`src/rtl/divider_nr_seq.sv`:
```
// divider_nr_seq
//   Iterative non-restoring integer divider with valid/ready handshakes on both
//   sides. Resolves IPC quotient bits per clock, so a normal division occupies
//   DW/IPC CALC cycles plus one FIX cycle. Supports unsigned and signed
//   (truncating) division. Divide-by-zero and signed overflow are resolved at
//   accept time without iterating.
//
// Ports
//   clk        in   1   clock, rising edge
//   rst        in   1   asynchronous active-high reset
//   in_valid   in   1   request valid
//   in_ready   out  1   block idle and able to accept a request
//   dividend   in   DW  dividend A
//   divisor    in   VW  divisor B
//   sgn        in   1   1 = two's-complement operands, 0 = unsigned
//   flush      in   1   synchronous abort of whatever is in flight
//   out_valid  out  1   result valid (held until out_ready)
//   out_ready  in   1   consumer accepts the result
//   quotient   out  DW  quotient
//   remainder  out  VW  remainder
//   dz         out  1   divisor was zero
//   ovf        out  1   signed most-negative / -1
module divider_nr_seq #(
  parameter int DW  = 32,
  parameter int VW  = 16,
  parameter int IPC = 1
) (
  input  logic          clk,
  input  logic          rst,
  input  logic          in_valid,
  output logic          in_ready,
  input  logic [DW-1:0] dividend,
  input  logic [VW-1:0] divisor,
  input  logic          sgn,
  input  logic          flush,
  output logic          out_valid,
  input  logic          out_ready,
  output logic [DW-1:0] quotient,
  output logic [VW-1:0] remainder,
  output logic          dz,
  output logic          ovf
);

  localparam int N  = DW / IPC;          // CALC cycles per division
  localparam int CW = $clog2(N + 1);     // iteration counter width
  localparam int PW = VW + 2;            // signed partial remainder width

  typedef enum logic [1:0] {
    S_IDLE,
    S_CALC,
    S_FIX,
    S_DONE
  } state_t;

  state_t        state_q, state_d;
  logic [CW-1:0] cnt_q, cnt_d;
  logic [PW-1:0] prem_q, prem_d;
  // Holds the dividend magnitude; its MSBs shift into prem while quotient
  // bits shift in at the bottom, so it ends CALC holding |quotient|.
  logic [DW-1:0] acc_q, acc_d;
  logic [VW-1:0] bmag_q, bmag_d;
  logic          negq_q, negq_d;        // quotient must be negated
  logic          negr_q, negr_d;        // remainder must be negated
  logic [DW-1:0] quot_q, quot_d;
  logic [VW-1:0] rem_q, rem_d;
  logic          dz_q, dz_d;
  logic          ovf_q, ovf_d;

  // ---------------------------------------------------------------------------
  // Operand decode at the input boundary
  // ---------------------------------------------------------------------------
  logic          a_neg, b_neg;
  logic [DW-1:0] a_mag;
  logic [VW-1:0] b_mag;
  logic          is_dz, is_ovf;

  assign a_neg  = sgn & dividend[DW-1];
  assign b_neg  = sgn & divisor[VW-1];
  // The most-negative value negates to itself, which is its correct
  // unsigned magnitude.
  assign a_mag  = a_neg ? -dividend : dividend;
  assign b_mag  = b_neg ? -divisor  : divisor;
  assign is_dz  = (divisor == '0);
  assign is_ovf = sgn && (dividend == {1'b1, {(DW-1){1'b0}}}) && (divisor == {VW{1'b1}});

  // ---------------------------------------------------------------------------
  // IPC non-restoring steps per clock
  // ---------------------------------------------------------------------------
  logic [PW-1:0] bext;
  logic [PW-1:0] step_prem;
  logic [DW-1:0] step_acc;
  logic [PW-1:0] p_v;
  logic [DW-1:0] a_v;

  assign bext = {2'b00, bmag_q};

  always_comb begin
    p_v = prem_q;
    a_v = acc_q;
    for (int i = 0; i < IPC; i++) begin
      // prem stays within [-|B|, |B|) so the shift never disturbs its sign.
      p_v = {p_v[PW-2:0], a_v[DW-1]};
      a_v = {a_v[DW-2:0], 1'b0};
      if (p_v[PW-1]) begin
        p_v = p_v + bext;
      end else begin
        p_v = p_v - bext;
      end
      a_v[0] = ~p_v[PW-1];
    end
    step_prem = p_v;
    step_acc  = a_v;
  end

  // ---------------------------------------------------------------------------
  // Final correction and sign application
  // ---------------------------------------------------------------------------
  logic [VW-1:0] rem_mag;
  logic [DW-1:0] fix_quot;
  logic [VW-1:0] fix_rem;

  // The corrected remainder lies in [0, |B|) so its low VW bits are exact.
  assign rem_mag  = prem_q[VW-1:0] + (prem_q[PW-1] ? bmag_q : '0);
  assign fix_quot = negq_q ? -acc_q : acc_q;
  assign fix_rem  = negr_q ? -rem_mag : rem_mag;

  // ---------------------------------------------------------------------------
  // FSM next state and datapath next values
  // ---------------------------------------------------------------------------
  always_comb begin
    state_d = state_q;
    cnt_d   = cnt_q;
    prem_d  = prem_q;
    acc_d   = acc_q;
    bmag_d  = bmag_q;
    negq_d  = negq_q;
    negr_d  = negr_q;
    quot_d  = quot_q;
    rem_d   = rem_q;
    dz_d    = dz_q;
    ovf_d   = ovf_q;

    if (flush) begin
      // Abort wins over any coincident accept or output handshake.
      state_d = S_IDLE;
    end else begin
      case (state_q)
        S_IDLE: begin
          if (in_valid) begin
            prem_d = '0;
            acc_d  = a_mag;
            bmag_d = b_mag;
            negq_d = a_neg ^ b_neg;
            negr_d = a_neg;
            cnt_d  = '0;
            if (is_dz) begin
              dz_d    = 1'b1;
              ovf_d   = 1'b0;
              quot_d  = '1;
              rem_d   = dividend[VW-1:0];
              state_d = S_DONE;
            end else if (is_ovf) begin
              dz_d    = 1'b0;
              ovf_d   = 1'b1;
              quot_d  = dividend;
              rem_d   = '0;
              state_d = S_DONE;
            end else begin
              dz_d    = 1'b0;
              ovf_d   = 1'b0;
              state_d = S_CALC;
            end
          end
        end
        S_CALC: begin
          prem_d = step_prem;
          acc_d  = step_acc;
          cnt_d  = cnt_q + 1'b1;
          if (cnt_q == CW'(N - 1)) begin
            state_d = S_FIX;
          end
        end
        S_FIX: begin
          quot_d  = fix_quot;
          rem_d   = fix_rem;
          state_d = S_DONE;
        end
        S_DONE: begin
          if (out_ready) begin
            state_d = S_IDLE;
          end
        end
        default: state_d = S_IDLE;
      endcase
    end
  end

  always_ff @(posedge clk or posedge rst) begin
    if (rst) begin
      state_q <= S_IDLE;
      cnt_q   <= '0;
      prem_q  <= '0;
      acc_q   <= '0;
      bmag_q  <= '0;
      negq_q  <= 1'b0;
      negr_q  <= 1'b0;
      quot_q  <= '0;
      rem_q   <= '0;
      dz_q    <= 1'b0;
      ovf_q   <= 1'b0;
    end else begin
      state_q <= state_d;
      cnt_q   <= cnt_d;
      prem_q  <= prem_d;
      acc_q   <= acc_d;
      bmag_q  <= bmag_d;
      negq_q  <= negq_d;
      negr_q  <= negr_d;
      quot_q  <= quot_d;
      rem_q   <= rem_d;
      dz_q    <= dz_d;
      ovf_q   <= ovf_d;
    end
  end

  assign in_ready  = (state_q == S_IDLE);
  assign out_valid = (state_q == S_DONE);
  assign quotient  = quot_q;
  assign remainder = rem_q;
  assign dz        = dz_q;
  assign ovf       = ovf_q;

endmodule

```
`config.mk`:
```
export PLATFORM = asap7
export DESIGN_NAME = divider_nr_seq
export DESIGN_NICKNAME = d
export VERILOG_FILES = /design/src/rtl/divider_nr_seq.sv
export SDC_FILE = /design/constraint.sdc
export NUM_CORES = 1
export LEC_CHECK = 0
export BUFFER_PORTS_ARGS = -buffer_cell BUFx2_ASAP7_75t_R
export CORE_MARGIN = 1
export CORE_UTILIZATION = 55
export CORNER = BC
export DETAILED_ROUTE_END_ITERATION = 6
export GPL_TIMING_DRIVEN = 1
export HOLD_SLACK_MARGIN = 3.0
export PLACE_DENSITY = 0.88
export SYNTH_ARGS = -nofsm -noshare
export SYNTH_HDL_FRONTEND = slang
export SYNTH_SLANG_ARGS = --single-unit
```
`constraint.sdc`:
```
# times in ps, capacitances in fF
create_clock -name clk -period 850 [get_ports clk]
set_clock_uncertainty 5 [all_clocks]
set_input_delay 170 -clock clk [delete_from_list [all_inputs] [get_ports clk]]
set_output_delay 170 -clock clk [all_outputs]
set_load 1 [all_outputs]
```
==> qor.txt, run 1 <==
count of warnings emitted by yosys: 1
TritonCTS buffer count: 17
Worst Reg-to-Reg Cells: 13
Netlist cell types: 45
Setup CP Type: in -> reg
TritonCTS clock tree: built
filler cell count: 1340
Lkg Pwr: 106 nW
hold-fix buffers at CTS: 0
Worst Tran Pin Value: 240 ps
PortBufs: 105
DP HPWL: 2450 um
core area: 284 um^2
worst path bufs/invs: 1
worst path arrival time: 619 ps
first-pass GRT wire length: 5290 um
routed wire length: 3330 um
crit-path max cell delay: 81 ps
area fraction of the dominant cell type after synthesis: 30.0%
FFs w/ async S/R, synth: 100%
clk buf depth: 2
final worst-path cycle share: 67.0%
Die Span X: 19.0 um
post-route ant nets: 0
starting density of the core: 56.2%
worst-skew pair later-pin latency: 65 ps
Remaining DRCs: 0
grt ovf: 0
hold crit path type: reg -> reg
GP Congestion: 0.578
largest net degree at the start of global routing: 76
Setup Viol. Count Final: 0
worst path cell trace: BUFx2 > OR5x1 > OR4x1 > OR3x1 > OR3x1 > OR2x2 > NOR2x1 > OA21x2 > OAI21x1 > NOR2x1 > OAI21x1 > OA21x2
setup bufs post-CTS: 0
maxcap violations: 0
Sink Count: 126
vias per cell: 7.95
sequential share of the synthesized area: 30.0%
ranking of synthesized cells by area: DFFASRHQNx1, XNOR2x2, OA21x2
mean routed wirelength per cell: 2.25 um
Worst VDD drop: 2630 uV
Fin. Hold Viols: 0
number of diodes: 0
mapped cell area: 159 um^2
num rows: 62
Fmax: 1750 MHz
largest area contributor in the netlist: DFFASRHQNx1
RSZ-0062 raised after global routing: no
H-tree depth: 4
via count: 11700
worst-path maximum fanout: 42
slowest CP cell: NOR2x1
Die Height: 19.0 um
startpoint types: input port
share of post-route cells with drive strength above 1: 40.1%
DRT iter0 DRCs: 439
setup TNS: 0 ps
total die area: 362 um^2
Post-Syn Instances: 1181
Primary FF master, synth: DFFASRHQNx1
synthesized area per cell: 0.135 um^2
GRT Overall Usage: 11.1%
Pwr Density: 6970 nW/um^2
fin cells: 1478
most frequent cells in the layout: DFFASRHQNx1, TIEHIx1, XNOR2x2
hold-critical path depth: 1
Worst slew margin: 24.9%
DRT Pass-1 Iters: 4
Crit path max-delay family: simple AND/OR/NAND/NOR gates
CP Data Required Time: 899 ps
WP depth: 12
post-cts resize count: 0
Tmin final: 570 ps
Post-layout nets: 1398
vias in the first global route: 10700
Crit. End Element: flip-flop
Cells after DPL: 1446
clock root buffer: BUFx4
Layout area overhead: 10.3%
Yosys reg bits: 126
Slew Limit Fails: 0
Clk pin slew, worst setup/hold paths: 15 ps
Boundary Pins: 106
outcome: finished, final reports clean
## cell usage after synthesis (4+ instances only)
| library cell | n |
|---|---|
| AOI22x1 | 5 |
| AND3x1 | 45 |
| AOI211x1 | 8 |
| OAI21x1 | 55 |
| AND4x1 | 14 |
| OR4x1 | 7 |
| AO221x1 | 46 |
| AO21x1 | 93 |
| NOR3x1 | 4 |
| MAJx2 | 14 |
| INVx1 | 88 |
| BUFx2 | 85 |
| DFFASRHQNx1 | 126 |
| NAND3x1 | 6 |
| XNOR2x2 | 115 |
| OR2x2 | 33 |
| AND5x1 | 10 |
| OAI22x1 | 19 |
| OR3x1 | 49 |
| AOI21x1 | 6 |
| AO32x1 | 7 |
| OR5x1 | 4 |
| OA21x2 | 80 |
| OA211x2 | 37 |
| AND2x2 | 62 |
| NOR2x1 | 39 |
| BUFx3 | 5 |
| NAND2x1 | 49 |
| XOR2x2 | 42 |
## worst register-to-register path: stages, from the launching register on
cell and delay [ps]:
DFFASRHQNx1 129, OR3x1 62, FAx1 39, XNOR2x2 33, XNOR2x2 22, AND3x1 22, OA21x2 21, OA211x2 24
AND4x1 31, AND5x1 33, AO21x1 17, XOR2x2 26, AO221x1 18, OA21x2 16
## metal layers
metal,routed length (um),track usage [%]
M7,0,0
M2,1110,25.3
M6,0,0
M3,1740,24.0
M4,408,2.45
M5,77,2.28
## kinds of logic after synthesis
logic type	after synthesis	synth area share, %
compound gates	369	26.7
simple gates	330	19.1
buf+inv	179	6.61
xor+xnor	159	16.0
flops	126	30.0
fa+ha+maj	17	1.54
other cells	1	0.0274
## state kept, by name, indices dropped and copies added, names as in the netlist
register	flops
negq_q	1
remainder	16
state_q	2
quotient	32
negr_q	1
dz	1
ovf	1
cnt_q	6
prem_q	18
acc_q	32
bmag_q	16
## report_power, final
group          switching [mW]  total [mW]  internal (mW)
logic                   0.286       0.686          0.399
clock network           0.115       0.240          0.125
registers              0.0924       0.299          0.207
## worst paths after layout
kind | slack (ps) | end | startpoint
setup / recovery | 280 | quotient[29] | divisor[3]
hold / removal | 34 | quotient[17] | quotient[17]
setup reg to reg | 336 | remainder[13] | prem_q[17]
hold reg to reg | 34 | quotient[17] | quotient[17]
max in group asynchronous | 575 | remainder[10] | rst
min in group asynchronous | 137 | bmag_q[14] | rst
## layout make-up
class                      instances  area (um^2)  share of cell area [%]
clock buffer                      17         3.37                    1.92
clock inverter                    15         2.81                    1.60
inverter                          89         3.94                    2.24
multi-input combinational        875          101                    57.5
sequential                       126         47.8                    27.2
tap                              124         3.62                    2.06
tie                              126         5.51                    3.13
timing repair buffer             106         7.74                    4.40
## metrics by stage
| stage | worst slack (ps) | hold WS [ps] | cell area [um^2] | power [mW] | util (%) |
|---|---|---|---|---|---|
| floorplan | 381 | 31.9 | 165 | 0.930 | - |
| global placement | 234 | 32.8 | 170 | 0.972 | 59.8 |
| detailed placement | 227 | 34.0 | 170 | 0.982 | 59.8 |
| CTS | 289 | 34.2 | 176 | 1.22 | 62.0 |
| global route | 269 | 35.2 | 176 | 1.26 | 62.0 |
| finish | 280 | 33.9 | 176 | 1.23 | 62.0 |
No activity file was read; power rests on OpenSTA's default activity.
==> run 2, diff against run 1 <==
clock period = 535 ps   (was 850 ps; I/O delays follow)
==> qor.txt, run 2 (synthesis gave the netlist of run 1 again) <==
outcome: finished, final reports clean
Setup Viol. Count Final: 0
PortBufs: 105
setup TNS: 0 ps
r2r setup slk: 96 ps
worst-path maximum fanout: 12
post-route ant nets: 0
DP HPWL: 2420 um
post-cts resize count: 0
starting density of the core: 56.2%
CP Data Required Time: 577 ps
Crit. End Element: flip-flop
worst path arrival time: 481 ps
Tmin final: 439 ps
Place WS: 85.5 ps
Boundary Pins: 106
DRT iter0 DRCs: 357
Worst VDD drop: 4080 uV
vias per cell: 7.81
clk buf depth: 2
fin cells: 1486
Fin. Hold Viols: 0
crit path to: remainder[13]
Critical path origin: prem_q[17]
GP Congestion: 0.578
DRT Pass-1 Iters: 4
H-tree depth: 4
Die Height: 19.0 um
maxcap violations: 0
Pwr Density: 11100 nW/um^2
startpoint types: flip-flop
grt ovf: 0
Worst Tran Pin Value: 307 ps
setup bufs post-CTS: 0
Clk pin slew, worst setup/hold paths: 13 ps
clock root buffer: BUFx4
RSZ-0062 raised after global routing: no
R2R Path Start: prem_q[17]
GRT Overall Usage: 10.9%
num rows: 62
share of post-route cells with drive strength above 1: 40.5%
worst-skew pair later-pin latency: 63 ps
number of diodes: 0
via count: 11600
mean routed wirelength per cell: 2.19 um
hold-fix buffers at CTS: 0
Layout area overhead: 10.3%
Post-layout nets: 1406
Cells after DPL: 1454
Worst Reg-to-Reg Cells: 13
final worst-path cycle share: 82.0%
Final Total Pwr: 1.96 mW
Die Span X: 19.0 um
Fmax: 2280 MHz
min setup slack post-route: 96.3 ps
routed wire length: 3250 um
Setup CP Type: reg -> reg
Worst slew margin: 4.01%
Hold WS: 34.0 ps
Remaining DRCs: 0
largest net degree at the start of global routing: 127
TritonCTS buffer count: 17
Sink Count: 126
hold crit path type: reg -> reg
Slew Limit Fails: 0
core area: 284 um^2
total die area: 362 um^2
first-pass GRT wire length: 5160 um
vias in the first global route: 10500
Lkg Pwr: 107 nW
most frequent cells in the layout: DFFASRHQNx1, TIEHIx1, XNOR2x2
reg2reg end: remainder[13]
TritonCTS clock tree: built
run 2: changes by cell type in the layout (fill, tap and decap cells not counted):
cell | before | now
INVx3 | 4 | 2
CKINVDCx6p67 | 3 | 1
BUFx12 | 0 | 3
INVx4 | 2 | 4
BUFx6f | 0 | 1
CKINVDCx5p33 | 3 | 0
INVx5 | 4 | 6
BUFx3 | 1 | 8
run 2: critical path, cell delays in order (launching register included):
cell,delay [ps]
DFFASRHQNx1,74
OR3x1,42
FAx1,38
XNOR2x2,32
XNOR2x2,22
AND3x1,22
OA21x2,20
OA211x2,24
AND4x1,31
AND5x1,33
AO21x1,17
XOR2x2,24
AO221x1,19
OA21x2,17
run 2: where the power goes:
| part | total, mW | switching (mW) | leakage [nW] | internal (mW) |
|---|---|---|---|---|
| sequential | 0.464 | 0.135 | 13.8 | 0.329 |
| combinational | 1.09 | 0.462 | 88.4 | 0.630 |
| clock | 0.401 | 0.171 | 4.81 | 0.230 |
run 2: per-layer routing:
metal	wire [um]	vias to the layer above	global-route usage [%]
M1	-	4349	-
M2	1080	6351	24.9
M3	1650	820	23.1
M4	431	85	2.30
M5	93	0	2.63
M6	0	0	0
M7	0	-	0
run 2: metrics by stage:
stage / instance area [um^2] / utilization [%]
after floorplan: 165 / -
after global routing: 176 / 62.0
after CTS: 176 / 62.0
final: 176 / 62.0
after global placement: 170 / 60.0
after detailed placement: 170 / 60.0
run 2: worst min-delay path by stage:
stage	startpoint	endpoint	cells past startpoint
after floorplan	cnt_q[5]	cnt_q[5]	1
after global placement	cnt_q[5]	cnt_q[5]	1
after detailed placement	cnt_q[5]	cnt_q[5]	1
after CTS	cnt_q[5]	cnt_q[5]	1
after global routing	quotient[14]	quotient[14]	1
final	quotient[17]	quotient[17]	1
run 2: cell type report:
type,instances,area [um^2]
clock inverter,12,1.39
multi-input combinational,875,101
sequential,126,47.8
inverter,89,3.94
fill,1337,108
clock buffer,20,4.07
timing repair buffer,114,8.50
tie,126,5.51
tap,124,3.62
